==> src/rtl/u_enc_if.sv <==
// Streaming handshake bundle for the unary encoder: count/form in, unary word out.
interface u_enc_if #(
  parameter int unsigned W           = 16,
  parameter int unsigned P_ERR_CNT_W = 8
);
  localparam int unsigned CW = $clog2(W + 1);

  logic                   i_in_vld;
  logic [CW-1:0]          i_in_cnt;
  logic                   i_in_compliment;
  logic                   o_in_rdy;
  logic                   o_out_vld;
  logic [W-1:0]           o_out_x;
  logic                   o_out_is_compliment;
  logic                   o_out_err;
  logic                   i_out_rdy;
  logic [P_ERR_CNT_W-1:0] o_err_cnt;

  // Producer/consumer side driving the encoder.
  modport master (
    output i_in_vld, i_in_cnt, i_in_compliment, i_out_rdy,
    input  o_in_rdy, o_out_vld, o_out_x, o_out_is_compliment, o_out_err, o_err_cnt
  );

  // The encoder itself.
  modport slave (
    input  i_in_vld, i_in_cnt, i_in_compliment, i_out_rdy,
    output o_in_rdy, o_out_vld, o_out_x, o_out_is_compliment, o_out_err, o_err_cnt
  );
endinterface

==> src/rtl/u_enc.sv <==
// Binary-to-unary (thermometer) encoder with a 2-entry output skid buffer
// and a saturating out-of-range counter.
module u_enc #(
  parameter int unsigned W                     = 16,
  parameter int unsigned P_ADMIT_COMPLIMENT_EN = 1,
  parameter int unsigned P_ERR_CNT_W           = 8
) (
  input  logic   clk,
  input  logic   rst,
  u_enc_if.slave bus
);
  localparam int unsigned   CW    = $clog2(W + 1);
  localparam logic [CW-1:0] W_CNT = CW'(W);

  typedef enum logic [1:0] {
    S_EMPTY = 2'd0,
    S_ONE   = 2'd1,
    S_FULL  = 2'd2
  } state_e;

  state_e                 state_q, state_d;
  logic [W-1:0]           head_x_q, head_x_d, tail_x_q, tail_x_d;
  logic                   head_cmp_q, head_cmp_d, tail_cmp_q, tail_cmp_d;
  logic                   head_err_q, head_err_d, tail_err_q, tail_err_d;
  logic [P_ERR_CNT_W-1:0] err_cnt_q, err_cnt_d;
  logic                   in_rdy_q, in_rdy_d;
  logic                   out_vld_q, out_vld_d;

  logic                   enc_err_c;
  logic [CW-1:0]          enc_k_c;
  logic [W-1:0]           code_c;
  logic [W-1:0]           enc_x_c;
  logic                   enc_cmp_c;
  logic                   push_c;
  logic                   pop_c;

  // Combinational encode of the incoming word (count clamped to W).
  always_comb begin
    code_c    = '0;
    enc_err_c = (bus.i_in_cnt > W_CNT);
    enc_k_c   = enc_err_c ? W_CNT : bus.i_in_cnt;
    enc_cmp_c = bus.i_in_compliment & (P_ADMIT_COMPLIMENT_EN != 0);
    for (int i = 0; i < W; i++) begin
      code_c[i] = (CW'(i) < enc_k_c);
    end
    enc_x_c   = enc_cmp_c ? ~code_c : code_c;
  end

  assign push_c = bus.i_in_vld & in_rdy_q;
  assign pop_c  = out_vld_q & bus.i_out_rdy;

  // Next-state for the skid buffer, handshake flags and error counter.
  always_comb begin
    state_d    = state_q;
    head_x_d   = head_x_q;
    head_cmp_d = head_cmp_q;
    head_err_d = head_err_q;
    tail_x_d   = tail_x_q;
    tail_cmp_d = tail_cmp_q;
    tail_err_d = tail_err_q;
    err_cnt_d  = err_cnt_q;

    case (state_q)
      S_EMPTY: begin
        if (push_c) begin
          head_x_d   = enc_x_c;
          head_cmp_d = enc_cmp_c;
          head_err_d = enc_err_c;
          state_d    = S_ONE;
        end
      end
      S_ONE: begin
        if (push_c && pop_c) begin
          head_x_d   = enc_x_c;
          head_cmp_d = enc_cmp_c;
          head_err_d = enc_err_c;
        end else if (push_c) begin
          tail_x_d   = enc_x_c;
          tail_cmp_d = enc_cmp_c;
          tail_err_d = enc_err_c;
          state_d    = S_FULL;
        end else if (pop_c) begin
          state_d    = S_EMPTY;
        end
      end
      S_FULL: begin
        // Input is stalled here, so only a pop can occur.
        if (pop_c) begin
          head_x_d   = tail_x_q;
          head_cmp_d = tail_cmp_q;
          head_err_d = tail_err_q;
          state_d    = S_ONE;
        end
      end
      default: state_d = S_EMPTY;
    endcase

    if (push_c && enc_err_c && (err_cnt_q != '1)) begin
      err_cnt_d = err_cnt_q + P_ERR_CNT_W'(1);
    end

    in_rdy_d  = (state_d != S_FULL);
    out_vld_d = (state_d != S_EMPTY);
  end

  // State register with synchronous reset.
  always_ff @(posedge clk) begin
    if (rst) begin
      state_q    <= S_EMPTY;
      head_x_q   <= '0;
      head_cmp_q <= 1'b0;
      head_err_q <= 1'b0;
      tail_x_q   <= '0;
      tail_cmp_q <= 1'b0;
      tail_err_q <= 1'b0;
      err_cnt_q  <= '0;
      in_rdy_q   <= 1'b1;
      out_vld_q  <= 1'b0;
    end else begin
      state_q    <= state_d;
      head_x_q   <= head_x_d;
      head_cmp_q <= head_cmp_d;
      head_err_q <= head_err_d;
      tail_x_q   <= tail_x_d;
      tail_cmp_q <= tail_cmp_d;
      tail_err_q <= tail_err_d;
      err_cnt_q  <= err_cnt_d;
      in_rdy_q   <= in_rdy_d;
      out_vld_q  <= out_vld_d;
    end
  end

  assign bus.o_in_rdy            = in_rdy_q;
  assign bus.o_out_vld           = out_vld_q;
  assign bus.o_out_x             = head_x_q;
  assign bus.o_out_is_compliment = head_cmp_q;
  assign bus.o_out_err           = head_err_q;
  assign bus.o_err_cnt           = err_cnt_q;
endmodule
==> src/flat_wrapper.sv <==
// flat-port wrapper written by rule: the top's interface ports become plain ports
module u_enc_flat 
#(
  parameter int unsigned W                     = 16,
  parameter int unsigned P_ADMIT_COMPLIMENT_EN = 1,
  parameter int unsigned P_ERR_CNT_W           = 8
)
  (clk, rst, bus_i_in_vld, bus_i_in_cnt, bus_i_in_compliment, bus_i_out_rdy, bus_o_in_rdy, bus_o_out_vld, bus_o_out_x, bus_o_out_is_compliment, bus_o_out_err, bus_o_err_cnt);
  u_enc_if #(.W(W), .P_ERR_CNT_W(P_ERR_CNT_W)) bus_i ();
  input  logic clk;
  input  logic rst;
  input wire logic [$bits(bus_i.i_in_vld)-1:0] bus_i_in_vld;
  input wire logic [$bits(bus_i.i_in_cnt)-1:0] bus_i_in_cnt;
  input wire logic [$bits(bus_i.i_in_compliment)-1:0] bus_i_in_compliment;
  input wire logic [$bits(bus_i.i_out_rdy)-1:0] bus_i_out_rdy;
  output wire logic [$bits(bus_i.o_in_rdy)-1:0] bus_o_in_rdy;
  output wire logic [$bits(bus_i.o_out_vld)-1:0] bus_o_out_vld;
  output wire logic [$bits(bus_i.o_out_x)-1:0] bus_o_out_x;
  output wire logic [$bits(bus_i.o_out_is_compliment)-1:0] bus_o_out_is_compliment;
  output wire logic [$bits(bus_i.o_out_err)-1:0] bus_o_out_err;
  output wire logic [$bits(bus_i.o_err_cnt)-1:0] bus_o_err_cnt;
  assign bus_i.i_in_vld = bus_i_in_vld;
  assign bus_i.i_in_cnt = bus_i_in_cnt;
  assign bus_i.i_in_compliment = bus_i_in_compliment;
  assign bus_i.i_out_rdy = bus_i_out_rdy;
  assign bus_o_in_rdy = bus_i.o_in_rdy;
  assign bus_o_out_vld = bus_i.o_out_vld;
  assign bus_o_out_x = bus_i.o_out_x;
  assign bus_o_out_is_compliment = bus_i.o_out_is_compliment;
  assign bus_o_out_err = bus_i.o_out_err;
  assign bus_o_err_cnt = bus_i.o_err_cnt;
  u_enc #(.W(W), .P_ADMIT_COMPLIMENT_EN(P_ADMIT_COMPLIMENT_EN), .P_ERR_CNT_W(P_ERR_CNT_W)) u_core (.clk(clk), .rst(rst), .bus(bus_i));
endmodule
==> config.mk <==
export PLATFORM = asap7
export DESIGN_NAME = u_enc_flat
export DESIGN_NICKNAME = d
export VERILOG_FILES = /design/src/rtl/u_enc_if.sv /design/src/rtl/u_enc.sv /design/src/flat_wrapper.sv
export SDC_FILE = /design/constraint.sdc
export NUM_CORES = 1
export LEC_CHECK = 0
export BUFFER_PORTS_ARGS = -buffer_cell BUFx2_ASAP7_75t_R
export CAP_MARGIN = 20
export CORE_MARGIN = 1
export CORE_UTILIZATION = 45
export CORNER = WC
export CTS_CLUSTER_SIZE = 40
export DETAILED_ROUTE_END_ITERATION = 10
export PLACE_DENSITY = 0.77
export RECOVER_POWER = 100
export SLEW_MARGIN = 10
export SYNTH_ARGS = -nofsm -noshare
export SYNTH_HDL_FRONTEND = slang
export SYNTH_SLANG_ARGS = --single-unit
==> constraint.sdc <==
# times in ps, capacitances in fF
create_clock -name clk -period 510 [get_ports clk]
set_input_delay 25.5 -clock clk [delete_from_list [all_inputs] [get_ports clk]]
set_output_delay 25.5 -clock clk [all_outputs]
set_load 0.5 [all_outputs]
Yosys cells after proc, flatten, opt, wreduce, memory -nomap -nowiden
Index checks and enable logic that the tools add are counted.

storage, ports and cells
  output and inout port bits = 28
  word-level logic and storage cells = 67
  input bits = 10
  register bits after elaboration = 48

operators by class
  muxes and demuxes = 20
  magnitude comparators = 17
  reductions and logical operators = 8
  equal/unequal tests = 7
  add/subtract/negate cells = 1
  bitwise logic cells = 4

operators with widths
  operator               number
  $mux W16               4
  $pmux W16 S3           1
  $lt A4 B5 Y1 const A   8
  $lt A3 B5 Y1 const A   4
  $not A16 Y16           1
  $lt A1 B5 Y1 const A   2
  $lt A2 B5 Y1 const A   2
  $mux W2                5
  $add A8 B1 Y8 const B  1
  $ne A8 B8 Y1 const B   1
  $mux W1                6
  $ne A2 B1 Y1 const B   3
  $pmux W1 S3            2
  $pmux W2 S3            1
  $gt A5 B5 Y1 const B   1
  $mux W5                1
  $reduce_and A4 Y1      1
  $logic_and A1 B1 Y1    3
  $reduce_and A3 Y1      1
  $reduce_bool A3 Y1     1
  $and A1 B1 Y1          2
  $eq A2 B1 Y1 const B   1
  $eq A2 B2 Y1 const B   1
  $logic_not A2 Y1       1
  3 further kinds        3

Depth between registers and ports, before layout
Gate-level depths: netlist (run 1).

  word-level depth = 7
  depth in mapped cells = 7
  mapped depth without buffers = 4

Least setup slack after synthesis (run 1)
No wires, ideal clock.

  path kind = register to register
  start point = register u_core.err_cnt_q[0] (netlist: u_core.bus.o_err_cnt[0])
  end point = register u_core.err_cnt_q[2] (netlist: u_core.bus.o_err_cnt[2])
  path buffers = 3
  stages on the path, launching flop included = 8
  library setup time = 26.8 ps
  setup slack = 101.8 ps
  arrival = 381.3 ps
  path through = DFFHQNx1 BUFx6f OR5x1 OR4x1 BUFx6f NAND2x1 OA211x2 BUFx6f

on the way
  word-level cells in the longest chain between the ends = 2
  elaborated cells on any way between the ends = 3
  those cells by class = add/sub (1); eq/ne (1); reduce/logical (1)

ends and longest elaborated chain
  what                                                                   RTL line      RTL
  start, declared                                                        u_enc.sv:25   logic [P_ERR_CNT_W-1:0] err_cnt_q, err_cnt_d;
  start signal, assigned                                                 u_enc.sv:127  err_cnt_q <= err_cnt_d;
  parallel branches: the longest is 2 deep, another holds $add A8 B1 Y8  --

Parallel ways; which one is timed is not known.
A chain may end at the register's enable or synchronous reset.

Final worst setup path (run 1)
  start point = register u_core.state_q[0]
  end point = register u_core.tail_x_q[5]

on the way
  word-level cells in the longest chain between the ends = 2

ends and longest elaborated chain
  what                                RTL line      RTL
  start, declared                     u_enc.sv:21   state_e state_q, state_d;
  start signal, assigned              u_enc.sv:120  state_q <= state_d;
  $eq A2 B1 Y1                        u_enc.sv:63   case (state_q)
  $reduce_and A3 Y1 (no source line)  --
  end signal, assigned                u_enc.sv:124  tail_x_q <= tail_x_d;
  end, declared                       u_enc.sv:22   logic [W-1:0] head_x_q, head_x_d, tail_x_q, tail_x_d;

Every way passes these cells.

==> flow_summary.html, run 1 <==
<table>
<tr><th>Metric</th><th>Value</th></tr>
<tr><th colspan="2">Setup path</th></tr>
<tr><td>Terminus of the critical flop-to-flop path</td><td>u_core.tail_x_q[5]</td></tr>
<tr><td>Count of buffering cells on the critical path with inverters included</td><td>1</td></tr>
<tr><td>Worst setup EP type</td><td>register</td></tr>
<tr><td>R2R depth</td><td>4</td></tr>
<tr><td>Series of cell instances along the critical path</td><td>INVx2 &gt; OA21x2 &gt; NAND2x1 &gt; OA211x2</td></tr>
<tr><td>Cell type group with the largest total delay on the critical path</td><td>compound AO/OA/AOI/OAI gates</td></tr>
<tr><td>Worst R2R Start</td><td>u_core.state_q[0]</td></tr>
<tr><td>Critical path startpoint category</td><td>register</td></tr>
<tr><td>Cell with the largest stage delay on the worst path</td><td>NAND2x1_ASAP7_75t_R</td></tr>
<tr><td>Highest fanout seen on the critical path</td><td>19</td></tr>
<tr><td>R2R setup slack</td><td>56 ps</td></tr>
<tr><td>Setup CP Type</td><td>register to register</td></tr>
<tr><td>Worst path max stage delay</td><td>116 ps</td></tr>
<tr><td>Data arrival time of the critical path</td><td>between 500 and 600 ps</td></tr>
<tr><td>Required time at the worst-slack endpoint</td><td>around 580 ps</td></tr>
<tr><th colspan="2">Drt</th></tr>
<tr><td>Count of TritonRoute iterations in the first routing pass</td><td>4</td></tr>
<tr><td>Wirelength, routed</td><td>853 um</td></tr>
<tr><td>Post-detailed-route via-to-cell ratio</td><td>between 7 and 8</td></tr>
<tr><td>Post-route DRC</td><td>0</td></tr>
<tr><td>Starting DRT DRC Count</td><td>124</td></tr>
<tr><td>Overall via count from detail_route</td><td>~3200</td></tr>
<tr><td>Routed wire length per instance</td><td>slightly below 2 um</td></tr>
<tr><td>Remaining antenna violation count after routing</td><td>0</td></tr>
<tr><th colspan="2">Timing</th></tr>
<tr><td>Hold WS</td><td>10.3 ps</td></tr>
<tr><td>Transition time of the tightest slew-check pin</td><td>205 ps</td></tr>
<tr><td>Post-Route Skew</td><td>between 9 and 10 ps</td></tr>
<tr><td>Unrepaired setup endpoints after global routing</td><td>no</td></tr>
<tr><td>Final number of max-transition violations</td><td>0</td></tr>
<tr><td>Post-route clock period utilization</td><td>0.891</td></tr>
<tr><td>Number of endpoints with negative hold slack in the final report</td><td>0</td></tr>
<tr><td>Total Neg Setup Slack</td><td>0 ps</td></tr>
<tr><td>Post-route setup slack</td><td>around 56 ps</td></tr>
<tr><td>Setup-failing EPs final</td><td>0</td></tr>
<tr><td>Max-Slew Margin vs Limit</td><td>0.358</td></tr>
<tr><td>Clock period minus final worst setup slack</td><td>454 ps</td></tr>
<tr><td>Max frequency</td><td>2.20 GHz</td></tr>
<tr><th colspan="2">Clocking</th></tr>
<tr><td>CTS sink count</td><td>48</td></tr>
<tr><td>Clk Latency, worst-skew pair</td><td>between 80 and 90 ps</td></tr>
<tr><td>H-tree depth reported by CTS</td><td>2</td></tr>
<tr><td>Cells resized by post-CTS repair</td><td>0</td></tr>
<tr><td>Register clock-pin slew on the reported worst setup and hold paths</td><td>roughly 66 ps</td></tr>
<tr><td>Worst-case clock buffer depth</td><td>2</td></tr>
<tr><td>CTS tree</td><td>done</td></tr>
<tr><td>Cell chosen for the clock root</td><td>BUFx2_ASAP7_75t_R</td></tr>
<tr><td>Clock buffer count from CTS</td><td>5</td></tr>
<tr><td>Setup Fix Bufs, Post-CTS</td><td>0</td></tr>
<tr><th colspan="2">Power and ir drop</th></tr>
<tr><td>Power Dens Cells</td><td>about 5000 nW/um^2</td></tr>
<tr><td>Maximum vdd ir drop</td><td>3.40 mV</td></tr>
<tr><td>Leakage component of the power</td><td>roughly 540 nW</td></tr>
<tr><th colspan="2">Global routing</th></tr>
<tr><td>Total track usage</td><td>0.0714</td></tr>
<tr><td>Via count of the first global-routing pass</td><td>between 2000 and 3000</td></tr>
<tr><td>Global-route wire length before repair</td><td>~1.4 mm</td></tr>
<tr><td>Sum of overflow across all layers after global routing</td><td>0</td></tr>
<tr><td>Maximum number of pins on one net before global-route repair</td><td>23</td></tr>
<tr><th colspan="2">Die</th></tr>
<tr><td>Die boundary height</td><td>~12 um</td></tr>
<tr><td>Die X</td><td>roughly 12 um</td></tr>
<tr><td>Count of standard-cell rows</td><td>36</td></tr>
<tr><td>Floorplan die area</td><td>~140 sq um</td></tr>
<tr><td>Core outline area</td><td>about 97 sq um</td></tr>
<tr><td>Effective utilization at floorplan</td><td>0.467</td></tr>
<tr><td>Count of pins on the block boundary</td><td>38</td></tr>
<tr><th colspan="2">Job</th></tr>
<tr><td>Max-cap check violation count</td><td>0</td></tr>
<tr><th colspan="2">Cells and area</th></tr>
<tr><td>Count of inserted antenna diode cells</td><td>0</td></tr>
<tr><td>Layout-stage area growth over the synthesis result</td><td>3.68%</td></tr>
<tr><td>Share of final-layout standard cells stronger than drive strength 1</td><td>0.344</td></tr>
<tr><td>Number of nets at the end of the flow</td><td>369</td></tr>
<tr><th colspan="2">Placement</th></tr>
<tr><td>Number of input and output port buffers inserted</td><td>37</td></tr>
<tr><td>Final weighted congestion in routability-driven placement</td><td>between 0.6 and 0.7</td></tr>
<tr><td>Post-DP HPWL</td><td>about 620 um</td></tr>
<tr><td>Worst slack, placed</td><td>about 73 ps</td></tr>
<tr><th colspan="2">Yosys</th></tr>
<tr><td>Cell Area, Synth</td><td>~45 sq um</td></tr>
<tr><td>Mapped Avg Cell Area</td><td>0.124 sq um</td></tr>
<tr><td>Share of synthesized area occupied by flip-flops and latches</td><td>0.310</td></tr>
<tr><td>Post-synth ARST share</td><td>0</td></tr>
<tr><td>Commonest register cell after synthesis</td><td>DFFHQNx1_ASAP7_75t_R</td></tr>
<tr><td>Count of synthesis-stage warnings from yosys</td><td>1</td></tr>
<tr><td>Number of nets in the synthesized netlist</td><td>375</td></tr>
<tr><td>Synthesis-stage register bit count</td><td>48</td></tr>
<tr><td>Number of cells produced by synthesis</td><td>around 370</td></tr>
<tr><td>Number of distinct library cells after synthesis</td><td>34</td></tr>
<tr><th colspan="2">Min path</th></tr>
<tr><td>Hold WC Path Type</td><td>primary input to register</td></tr>
<tr><td>Min-delay src</td><td>bus_i_out_rdy</td></tr>
<tr><td>Worst min-delay path endpoint</td><td>u_core.state_q[1]</td></tr>
<tr><td>Number of stages on the worst hold path</td><td>4</td></tr>
<tr><th colspan="2">Run status</th></tr>
<tr><td>Outcome</td><td>finished clean</td></tr>
</table>
[where the power goes]
part / switching (mW) / total (mW) / internal, mW / leakage, nW
clock network: 0.0284 / 0.0589 / 0.0305 / 19.9
registers: 0.00435 / 0.107 / 0.102 / 129
logic: 0.0358 / 0.0705 / 0.0343 / 386
total: 0.0686 / 0.236 / 0.167 / 535
[layout make-up]
cell class | instances | area, sq um
clock inverter | 1 | 0.0729
timing repair buffer | 45 | 3.30
tap | 72 | 2.10
clock buffer | 7 | 1.01
multi-input combinational | 216 | 24.4
sequential | 48 | 14.0
fill | 478 | 49.8
inverter | 43 | 1.90
[worst reg2reg max path: stages, from the launching register on]
cell                  delay [ps]
DFFHQNx1_ASAP7_75t_R         115
INVx2_ASAP7_75t_R             51
OA21x2_ASAP7_75t_R            73
NAND2x1_ASAP7_75t_R          118
OA211x2_ASAP7_75t_R           79
[sequential cells by signal, indices dropped and copies added, names as in the netlist]
signal and flops:
u_core.tail_err_q 1, u_core.tail_x_q 16, u_core.bus.o_out_vld 1, u_core.state_q 2, u_core.bus.o_err_cnt 8, u_core.bus.o_in_rdy 1
u_core.tail_cmp_q 1, u_core.bus.o_out_is_compliment 1, u_core.bus.o_out_x 16, u_core.bus.o_out_err 1
[cells in the final DEF, fill, tap and decap left out, types with 9 or more instances in the layout]
cell type	instances
AO21x1_ASAP7_75t_R	30
INVx1_ASAP7_75t_R	42
OR4x1_ASAP7_75t_R	24
AND3x1_ASAP7_75t_R	16
XNOR2x2_ASAP7_75t_R	9
DFFHQNx1_ASAP7_75t_R	48
AOI211x1_ASAP7_75t_R	9
OR3x1_ASAP7_75t_R	14
BUFx2_ASAP7_75t_R	49
OA21x2_ASAP7_75t_R	12
OA211x2_ASAP7_75t_R	32
[synthesized netlist by cell type, types with 2 or more instances]
cell,number,share of area
AND2x2_ASAP7_75t_R,5,0.0097
AND3x1_ASAP7_75t_R,16,0.031
AND4x1_ASAP7_75t_R,8,0.018
AO21x1_ASAP7_75t_R,30,0.058
AO31x2_ASAP7_75t_R,6,0.031
AO32x1_ASAP7_75t_R,3,0.0078
AOI211x1_ASAP7_75t_R,9,0.035
AOI21x1_ASAP7_75t_R,8,0.021
BUFx2_ASAP7_75t_R,48,0.078
BUFx3_ASAP7_75t_R,3,0.0058
BUFx6f_ASAP7_75t_R,7,0.023
DFFHQNx1_ASAP7_75t_R,48,0.31
INVx1_ASAP7_75t_R,40,0.039
INVx2_ASAP7_75t_R,3,0.0039
NAND2x1_ASAP7_75t_R,5,0.0097
NOR2x1_ASAP7_75t_R,8,0.016
OA211x2_ASAP7_75t_R,32,0.083
OA21x2_ASAP7_75t_R,12,0.027
OAI21x1_ASAP7_75t_R,7,0.018
OAI22x1_ASAP7_75t_R,6,0.019
OR2x2_ASAP7_75t_R,2,0.0039
OR3x1_ASAP7_75t_R,14,0.027
OR4x1_ASAP7_75t_R,24,0.054
OR5x1_ASAP7_75t_R,3,0.0078
XNOR2x2_ASAP7_75t_R,9,0.032
[logic make-up (layout without fill, tap and decap cells)]
kind of cell	count (synthesis)	after routing	synth area share
buffers and inverters	101	96	0.149
flip-flops	48	48	0.310
AO/OA/AOI/OAI	116	116	0.311
AND/OR/NAND/NOR	91	91	0.198
XOR/XNOR	9	9	0.0320
[through the flow]
step | utilization | power [mW] | std cells | instance area, sq um
6_report | 0.484 | 0.236 | 432 | 46.8
5_1_grt | 0.484 | 0.244 | 432 | 46.8
4_1_cts | 0.485 | 0.237 | 432 | 46.8
3_5_place_dp | 0.473 | 0.181 | 423 | 45.7
3_3_place_gp | 0.473 | 0.180 | 423 | 45.7
2_1_floorplan | - | 0.175 | 365 | 45.1
[how the worst max path moves through the flow]
stage	startpoint	end	slack [ps]	depth (start not counted)
4_1_cts	u_core.state_q[0]	u_core.tail_x_q[5]	61	4
3_5_place_dp	u_core.state_q[0]	u_core.tail_x_q[5]	73	4
5_1_grt	u_core.state_q[0]	u_core.tail_x_q[4]	46	4
3_3_place_gp	u_core.state_q[0]	u_core.tail_x_q[5]	83	4
6_report	u_core.state_q[0]	u_core.tail_x_q[5]	56	4
2_1_floorplan	u_core.bus.o_err_cnt[0]	u_core.bus.o_err_cnt[2]	102	7
[repair_timing]
action | in CTS | in global routing
setup endpoints to repair | 0 | 0
endpoints found under the hold margin | 1 | 0
hold buffers | 1 | 0
[layer usage]
| layer | vias to the layer above | routed length, um | track usage |
|---|---|---|---|
| M1 | 1276 | - | - |
| M3 | 220 | 396 | 0.130 |
| M2 | 1723 | 337 | 0.173 |
| M4 | 25 | 95 | 0.0272 |
| M6 | 0 | 1 | 0 |
| M5 | 2 | 23 | 0.0208 |
| M7 | - | 0 | 0 |
Note: power is estimated with default switching activity, not from simulation.
==> inputs of run 2 (changes only) <==
--- a/config.mk
+++ b/config.mk
@@ -5,14 +5,14 @@
 export SDC_FILE = /design/constraint.sdc
 export NUM_CORES = 1
 export LEC_CHECK = 0
-export BUFFER_PORTS_ARGS = -buffer_cell BUFx2_ASAP7_75t_R
 export CAP_MARGIN = 20
 export CORE_MARGIN = 1
 export CORE_UTILIZATION = 45
 export CORNER = WC
 export CTS_CLUSTER_SIZE = 40
 export DETAILED_ROUTE_END_ITERATION = 10
-export PLACE_DENSITY = 0.77
+export DONT_BUFFER_PORTS = 1
+export PLACE_DENSITY = 0.73
 export RECOVER_POWER = 100
 export SLEW_MARGIN = 10
 export SYNTH_ARGS = -nofsm -noshare
==> run 2 against run 1 <==
  * Clock skew up 1.0 ps
  * Worst setup slack worse by 7.2 ps
  * Wire length up 7.0%
  * Critical endpoint unchanged
  * Global-route usage up 0.56 points
  * Non-clock buffer count down 16
  * Combinational power down 8.4%
  * Largest cell class unchanged
  * Cell area down 3.7%
  * Critical path type unchanged
==> flow_summary.html, run 2 (synthesis results as in run 1) <==
<table>
<tr><th>Metric</th><th>Value</th></tr>
<tr><th colspan="2">Drt</th></tr>
<tr><td>Routed wire length per instance</td><td>2.20 um (+11%)</td></tr>
<tr><td>Wirelength, routed</td><td>913 um (+7.0%)</td></tr>
<tr><td>Remaining antenna violation count after routing</td><td>0 (unchanged)</td></tr>
<tr><td>Overall via count from detail_route</td><td>3241 (-0.15%)</td></tr>
<tr><td>Count of TritonRoute iterations in the first routing pass</td><td>4 (unchanged)</td></tr>
<tr><td>Post-route DRC</td><td>0 (unchanged)</td></tr>
<tr><td>Post-detailed-route via-to-cell ratio</td><td>7.81 (+3.9%)</td></tr>
<tr><td>Starting DRT DRC Count</td><td>102 (-18%)</td></tr>
<tr><th colspan="2">Timing</th></tr>
<tr><td>Number of endpoints with negative hold slack in the final report</td><td>0 (unchanged)</td></tr>
<tr><td>Post-Route Skew</td><td>10.8 ps (+1.00 ps)</td></tr>
<tr><td>Total Neg Setup Slack</td><td>0 ps (unchanged)</td></tr>
<tr><td>Final number of max-transition violations</td><td>0 (unchanged)</td></tr>
<tr><td>Post-route clock period utilization</td><td>0.905 (+0.0142)</td></tr>
<tr><td>Unrepaired setup endpoints after global routing</td><td>no</td></tr>
<tr><td>Max-Slew Margin vs Limit</td><td>0.294 (-0.0642)</td></tr>
<tr><td>Transition time of the tightest slew-check pin</td><td>226 ps (+20.6 ps)</td></tr>
<tr><td>Clock period minus final worst setup slack</td><td>461 ps (+7.22 ps)</td></tr>
<tr><td>Max frequency</td><td>2.17 GHz (-1.6%)</td></tr>
<tr><td>Setup-failing EPs final</td><td>0 (unchanged)</td></tr>
<tr><th colspan="2">Global routing</th></tr>
<tr><td>Total track usage</td><td>0.0770 (+0.00558)</td></tr>
<tr><td>Global-route wire length before repair</td><td>1.46 mm (+6.3%)</td></tr>
<tr><td>Maximum number of pins on one net before global-route repair</td><td>28 (+22%)</td></tr>
<tr><td>Sum of overflow across all layers after global routing</td><td>0 (unchanged)</td></tr>
<tr><td>Via count of the first global-routing pass</td><td>2929 (+3.4%)</td></tr>
<tr><th colspan="2">Clocking</th></tr>
<tr><td>CTS tree</td><td>done</td></tr>
<tr><td>Register clock-pin slew on the reported worst setup and hold paths</td><td>70 ps (+4 ps)</td></tr>
<tr><td>CTS sink count</td><td>48 (unchanged)</td></tr>
<tr><td>Setup Fix Bufs, Post-CTS</td><td>0 (unchanged)</td></tr>
<tr><td>Hold-fix buffers, CTS</td><td>17 (+16)</td></tr>
<tr><td>Cell chosen for the clock root</td><td>BUFx2_ASAP7_75t_R</td></tr>
<tr><td>Worst-case clock buffer depth</td><td>2 (unchanged)</td></tr>
<tr><td>H-tree depth reported by CTS</td><td>2 (unchanged)</td></tr>
<tr><td>Clock buffer count from CTS</td><td>5 (unchanged)</td></tr>
<tr><td>Cells resized by post-CTS repair</td><td>0 (unchanged)</td></tr>
<tr><td>Clk Latency, worst-skew pair</td><td>89 ps (+2 ps)</td></tr>
<tr><th colspan="2">Die</th></tr>
<tr><td>Core outline area</td><td>96.6 sq um (unchanged)</td></tr>
<tr><td>Floorplan die area</td><td>144 sq um (unchanged)</td></tr>
<tr><td>Count of standard-cell rows</td><td>36 (unchanged)</td></tr>
<tr><td>Die boundary height</td><td>12.0 um (unchanged)</td></tr>
<tr><td>Count of pins on the block boundary</td><td>38 (unchanged)</td></tr>
<tr><td>Effective utilization at floorplan</td><td>0.467 (unchanged)</td></tr>
<tr><td>Die X</td><td>12.0 um (unchanged)</td></tr>
<tr><th colspan="2">Setup path</th></tr>
<tr><td>Required time at the worst-slack endpoint</td><td>577 ps (about the same)</td></tr>
<tr><td>Worst setup EP type</td><td>register</td></tr>
<tr><td>Data arrival time of the critical path</td><td>528 ps (+7 ps)</td></tr>
<tr><td>Critical path startpoint category</td><td>register</td></tr>
<tr><td>Setup CP Type</td><td>register to register</td></tr>
<tr><td>Highest fanout seen on the critical path</td><td>19 (unchanged)</td></tr>
<tr><th colspan="2">Placement</th></tr>
<tr><td>Post-DP HPWL</td><td>608 um (-1.3%)</td></tr>
<tr><td>Number of input and output port buffers inserted</td><td>0 (-100%)</td></tr>
<tr><td>Final weighted congestion in routability-driven placement</td><td>0.583 (-3.4%)</td></tr>
<tr><th colspan="2">Power and ir drop</th></tr>
<tr><td>Power Dens Cells</td><td>4630 nW/um^2 (-8.3%)</td></tr>
<tr><td>Fraction of power spent switching nets</td><td>0.313 (+0.0227)</td></tr>
<tr><td>Total power of the final layout</td><td>0.208 mW (-12%)</td></tr>
<tr><td>Leakage component of the power</td><td>493 nW (-8.0%)</td></tr>
<tr><td>Sequential group share of total power</td><td>0.511 (+0.059)</td></tr>
<tr><td>Net Sw Power</td><td>0.0653 mW (-4.8%)</td></tr>
<tr><td>Maximum vdd ir drop</td><td>1.84 mV (-46%)</td></tr>
<tr><td>Internal power of the cells</td><td>0.143 mW (-15%)</td></tr>
<tr><td>Combinational group share of total power</td><td>0.310 (+0.012)</td></tr>
<tr><td>Clock power frac</td><td>0.179 (-0.071)</td></tr>
<tr><th colspan="2">Cells and area</th></tr>
<tr><td>Seq. cell area</td><td>14.0 sq um (unchanged)</td></tr>
<tr><td>Number of nets at the end of the flow</td><td>353 (-4.3%)</td></tr>
<tr><td>Footprint of the multi-input gates</td><td>24.4 sq um (unchanged)</td></tr>
<tr><td>Layout-stage area growth over the synthesis result</td><td>-0.194%</td></tr>
<tr><td>Commonest non-fill, non-tap cell in the layout</td><td>DFFHQNx1_ASAP7_75t_R</td></tr>
<tr><td>Filler cell count</td><td>496 (+3.8%)</td></tr>
<tr><td>Final cell utilization of the core</td><td>0.466 (-0.0181)</td></tr>
<tr><td>Share of final-layout standard cells stronger than drive strength 1</td><td>0.312 (-0.0325)</td></tr>
<tr><td>Count of inserted antenna diode cells</td><td>0 (unchanged)</td></tr>
<tr><td>Commonest non-fill, non-tap cells in the layout</td><td>DFFHQNx1_ASAP7_75t_R (48), INVx1_ASAP7_75t_R (42), BUFx2_ASAP7_75t_R (34), OA211x2_ASAP7_75t_R (32), AO21x1_ASAP7_75t_R (30)</td></tr>
<tr><th colspan="2">Job</th></tr>
<tr><td>Max-cap check violation count</td><td>0 (unchanged)</td></tr>
<tr><th colspan="2">Run status</th></tr>
<tr><td>Outcome</td><td>finished clean</td></tr>
<tr><th colspan="2">Min path</th></tr>
<tr><td>Hold WC Path Type</td><td>primary input to register</td></tr>
</table>
==> run 2: stage by stage <==
stage | std cells | instance area, sq um | hold WS, ps | setup slack (ps)
2_1_floorplan | 365 | 45.1 | 51.4 | 102
3_3_place_gp | 387 | 43.0 | 18.8 | 79.1
3_5_place_dp | 387 | 43.0 | 18.9 | 71.4
4_1_cts | 411 | 44.8 | 0.160 | 54.6
5_1_grt | 415 | 45.0 | 1.33 | 41.8
6_report | 415 | 45.0 | 4.26 | 48.6
==> run 2: power groups by stage <==
| stage | Sequential, mW | Combinational (mW) | Clock (mW) |
|---|---|---|---|
| final | 0.107 | 0.0646 | 0.0374 |
| after global placement | 0.110 | 0.0601 | 0 |
| after floorplan | 0.110 | 0.0647 | 0 |
| after CTS | 0.107 | 0.0642 | 0.0376 |
| after global routing | 0.107 | 0.0678 | 0.0403 |
| after detailed placement | 0.110 | 0.0605 | 0 |
==> run 2: worst paths after layout <==
kind	start	end	slack, ps	cells after the start
worst max-delay path	u_core.state_q[0]	u_core.tail_x_q[5]	49	4
worst max register to register	u_core.state_q[0]	u_core.tail_x_q[5]	49	4
worst min register to register	u_core.tail_x_q[11]	u_core.tail_x_q[11]	85	1
worst min-delay path	bus_i_in_cnt[1]	u_core.tail_x_q[6]	4	3
==> run 2: layer usage <==
layer | vias to the layer above | track usage | wire length [um]
M4 | 36 | 0.0258 | 104
M6 | 0 | 0 | 0
M3 | 222 | 0.152 | 441
M1 | 1243 | - | -
M7 | - | 0 | 0
M5 | 0 | 0.0216 | 27
M2 | 1740 | 0.176 | 341
==> run 2: layout make-up <==
| type | count | share of cell area |
|---|---|---|
| repair buffers | 29 | 0.0469 |
| clock inverters | 2 | 0.00324 |
| well taps | 72 | 0.0466 |
| multi-input cells | 216 | 0.542 |
| flip-flops and latches | 48 | 0.311 |
| clock buffers | 5 | 0.00809 |
| inverters | 43 | 0.0421 |
==> run 2: worst max-delay path, cell delays in order (launching register included) <==
cell                  delay (ps)
DFFHQNx1_ASAP7_75t_R         114
INVx2_ASAP7_75t_R             51
OA21x2_ASAP7_75t_R            73
NAND2x1_ASAP7_75t_R          119
OA211x2_ASAP7_75t_R           76
==> inputs of run 3 (changes only) <==
--- a/config.mk
+++ b/config.mk
@@ -12,8 +12,10 @@
 export CTS_CLUSTER_SIZE = 40
 export DETAILED_ROUTE_END_ITERATION = 10
 export DONT_BUFFER_PORTS = 1
+export MAX_ROUTING_LAYER = M5
 export PLACE_DENSITY = 0.73
 export RECOVER_POWER = 100
+export SETUP_SLACK_MARGIN = 10.0
 export SLEW_MARGIN = 10
 export SYNTH_ARGS = -nofsm -noshare
 export SYNTH_HDL_FRONTEND = slang
==> run 3 against run 2 <==
  * Worst setup slack improved by 3.6 ps
  * Maximum frequency rose by 0.78%
  * Wire length rose by 2.2%
  * Register-to-register slack improved by 4 ps
  * Final cell count rose by 1.4%
  * Sequential share of layout area fell by 0.81 points
  * Non-clock buffer count rose by 5
  * Flip-flop and latch count did not move
  * Die area did not move
  * Count of clock-buffer cells in the layout rose by 3
  * Worst hold slack got worse by 0.94 ps
  * Critical path type unchanged
==> flow_summary.html, run 3 (synthesis results as in run 1) <==
<table>
<tr><th>Metric</th><th>Value</th></tr>
<tr><th colspan="2">Drt</th></tr>
<tr><td>Post-detailed-route via-to-cell ratio</td><td>7.70 (-1.4%)</td></tr>
<tr><td>Remaining antenna violation count after routing</td><td>0 (unchanged)</td></tr>
<tr><td>Count of TritonRoute iterations in the first routing pass</td><td>4 (unchanged)</td></tr>
<tr><td>M2 Routed Length</td><td>355 um (+4.1%)</td></tr>
<tr><td>Starting DRT DRC Count</td><td>89 (-13%)</td></tr>
<tr><td>Routed M3 length</td><td>440 um (-0.23%)</td></tr>
<tr><td>Wirelength, routed</td><td>933 um (+2.2%)</td></tr>
<tr><td>Overall via count from detail_route</td><td>3242 (+0.031%)</td></tr>
<tr><td>Post-route DRC</td><td>0 (unchanged)</td></tr>
<tr><td>Routed wire length per instance</td><td>2.22 um (+0.73%)</td></tr>
<tr><td>M4 WL post-DR</td><td>108 um (+3.8%)</td></tr>
<tr><th colspan="2">Cells and area</th></tr>
<tr><td>Commonest non-fill, non-tap cell in the layout</td><td>DFFHQNx1_ASAP7_75t_R</td></tr>
<tr><td>Non-Filler Cell Area, Final</td><td>46.2 sq um (+2.7%)</td></tr>
<tr><td>Number of nets at the end of the flow</td><td>358 (+1.4%)</td></tr>
<tr><td>Share of final-layout standard cells stronger than drive strength 1</td><td>0.324 (+0.0118)</td></tr>
<tr><td>Commonest non-fill, non-tap cells in the layout</td><td>DFFHQNx1_ASAP7_75t_R (48), INVx1_ASAP7_75t_R (42), BUFx2_ASAP7_75t_R (39), OA211x2_ASAP7_75t_R (32), AO21x1_ASAP7_75t_R (30)</td></tr>
<tr><td>Count of inserted antenna diode cells</td><td>0 (unchanged)</td></tr>
<tr><td>Layout-stage area growth over the synthesis result</td><td>2.49%</td></tr>
<tr><th colspan="2">Clocking</th></tr>
<tr><td>Register clock-pin slew on the reported worst setup and hold paths</td><td>71 ps (about the same)</td></tr>
<tr><td>Cells resized by post-CTS repair</td><td>0 (unchanged)</td></tr>
<tr><td>Clk Latency, worst-skew pair</td><td>90 ps (about the same)</td></tr>
<tr><td>Cell chosen for the clock root</td><td>BUFx2_ASAP7_75t_R</td></tr>
<tr><td>CTS tree</td><td>done</td></tr>
<tr><td>H-tree depth reported by CTS</td><td>2 (unchanged)</td></tr>
<tr><td>Clock buffer count from CTS</td><td>5 (unchanged)</td></tr>
<tr><td>Worst-case clock buffer depth</td><td>2 (unchanged)</td></tr>
<tr><td>CTS sink count</td><td>48 (unchanged)</td></tr>
<tr><th colspan="2">Setup path</th></tr>
<tr><td>Worst path max stage delay</td><td>117 ps (-2 ps)</td></tr>
<tr><td>Worst setup EP type</td><td>register</td></tr>
<tr><td>Series of cell instances along the critical path</td><td>INVx2 &gt; OA21x2 &gt; NAND2x1 &gt; OA211x2</td></tr>
<tr><td>Highest fanout seen on the critical path</td><td>19 (unchanged)</td></tr>
<tr><td>Setup CP Type</td><td>register to register</td></tr>
<tr><td>Critical path startpoint category</td><td>register</td></tr>
<tr><td>Data arrival time of the critical path</td><td>528 ps (about the same)</td></tr>
<tr><td>Required time at the worst-slack endpoint</td><td>580 ps (+3 ps)</td></tr>
<tr><td>Cell with the largest stage delay on the worst path</td><td>NAND2x1_ASAP7_75t_R</td></tr>
<tr><th colspan="2">Global routing</th></tr>
<tr><td>Via count of the first global-routing pass</td><td>2959 (+1.0%)</td></tr>
<tr><td>Sum of overflow across all layers after global routing</td><td>0 (unchanged)</td></tr>
<tr><td>Maximum number of pins on one net before global-route repair</td><td>23 (-18%)</td></tr>
<tr><td>Global-route wire length before repair</td><td>1.48 mm (+1.5%)</td></tr>
<tr><td>Total track usage</td><td>0.101 (+0.0243)</td></tr>
<tr><th colspan="2">Die</th></tr>
<tr><td>Floorplan die area</td><td>144 sq um (unchanged)</td></tr>
<tr><td>Effective utilization at floorplan</td><td>0.467 (unchanged)</td></tr>
<tr><td>Die boundary height</td><td>12.0 um (unchanged)</td></tr>
<tr><td>Die X</td><td>12.0 um (unchanged)</td></tr>
<tr><td>Count of standard-cell rows</td><td>36 (unchanged)</td></tr>
<tr><td>Count of pins on the block boundary</td><td>38 (unchanged)</td></tr>
<tr><td>Core outline area</td><td>96.6 sq um (unchanged)</td></tr>
<tr><th colspan="2">Timing</th></tr>
<tr><td>Post-Route Skew</td><td>10.8 ps (-0.0354 ps)</td></tr>
<tr><td>Max-Slew Margin vs Limit</td><td>0.387 (+0.0925)</td></tr>
<tr><td>Setup-failing EPs final</td><td>0 (unchanged)</td></tr>
<tr><td>Max frequency</td><td>2.18 GHz (+0.78%)</td></tr>
<tr><td>Post-route clock period utilization</td><td>0.898 (-0.00705)</td></tr>
<tr><td>Number of endpoints with negative hold slack in the final report</td><td>0 (unchanged)</td></tr>
<tr><td>Unrepaired setup endpoints after global routing</td><td>no</td></tr>
<tr><td>Transition time of the tightest slew-check pin</td><td>196 ps (-29.6 ps)</td></tr>
<tr><td>Total Neg Setup Slack</td><td>0 ps (unchanged)</td></tr>
<tr><td>Final number of max-transition violations</td><td>0 (unchanged)</td></tr>
<tr><td>Clock period minus final worst setup slack</td><td>458 ps (-3.59 ps)</td></tr>
<tr><th colspan="2">Run status</th></tr>
<tr><td>Outcome</td><td>finished clean</td></tr>
<tr><th colspan="2">Placement</th></tr>
<tr><td>Final weighted congestion in routability-driven placement</td><td>0.627 (+7.5%)</td></tr>
<tr><td>Placed standard-cell area</td><td>43.0 sq um (unchanged)</td></tr>
<tr><td>Post-DP HPWL</td><td>618 um (+1.8%)</td></tr>
<tr><td>Number of input and output port buffers inserted</td><td>0 (unchanged)</td></tr>
<tr><th colspan="2">Power and ir drop</th></tr>
<tr><td>Leakage component of the power</td><td>517 nW (+5.0%)</td></tr>
<tr><td>Power Dens Cells</td><td>5260 nW/um^2 (+14%)</td></tr>
<tr><td>Maximum vdd ir drop</td><td>2.60 mV (+41%)</td></tr>
<tr><th colspan="2">Job</th></tr>
<tr><td>Max-cap check violation count</td><td>0 (unchanged)</td></tr>
<tr><th colspan="2">Min path</th></tr>
<tr><td>Hold WC Path Type</td><td>primary input to register</td></tr>
</table>
-- run 3: repair_timing --
item	4_1_cts	5_1_grt
hold buffers	19	7
setup buffers	0	0
hold endpoints to repair	28	4
-- run 3: final timing paths --
check	depth (start not counted)	slack, ps	to	from
worst max-delay path	4	52	u_core.tail_x_q[5]	u_core.state_q[0]
worst min-delay path	3	3	u_core.tail_x_q[5]	bus_i_in_cnt[4]
worst max register to register	4	52	u_core.tail_x_q[5]	u_core.state_q[0]
worst min register to register	1	84	u_core.tail_x_q[15]	u_core.tail_x_q[15]
-- run 3: cell type report --
type / instances / area (sq um)
fillers: 496 / 50.3
multi-input cells: 216 / 24.4
flip-flops and latches: 48 / 14.0
repair buffers: 34 / 2.48
well taps: 72 / 2.10
inverters: 43 / 1.90
clock buffers: 8 / 1.36
-- run 3: power by group --
group | switching [mW] | internal, mW
logic | 0.0337 | 0.0316
clock network | 0.0296 | 0.0414
registers | 0.00423 | 0.102
-- run 3: layer usage --
layer | share of wire | GRT usage
M2 | 0.38 | 0.180
M3 | 0.47 | 0.151
M4 | 0.12 | 0.0266
M5 | 0.030 | 0.0224
M6 | 0 | -
M7 | 0 | -
-- run 3: worst max-delay path, delay by kind of cell, from the launching register on --
| family | cells | cell delay [ps] |
|---|---|---|
| DFF | 1 | 115 |
| buffers and inverters | 1 | 52 |
| AOI/OAI and AO/OA | 2 | 150 |
| and+or+nand+nor | 1 | 117 |
-- run 3: metrics by stage --
| stage | worst slack [ps] | util | power (mW) | hold WS, ps | instances |
|---|---|---|---|---|---|
| after CTS | 58.0 | 0.474 | 0.243 | 0.186 | 414 |
| final | 52.2 | 0.479 | 0.243 | 3.32 | 421 |
| after floorplan | 102 | - | 0.175 | 51.4 | 365 |
| after detailed placement | 72.1 | 0.446 | 0.171 | 19.1 | 387 |
| after global placement | 80.3 | 0.446 | 0.170 | 18.9 | 387 |
| after global routing | 40.3 | 0.479 | 0.251 | 0.974 | 421 |
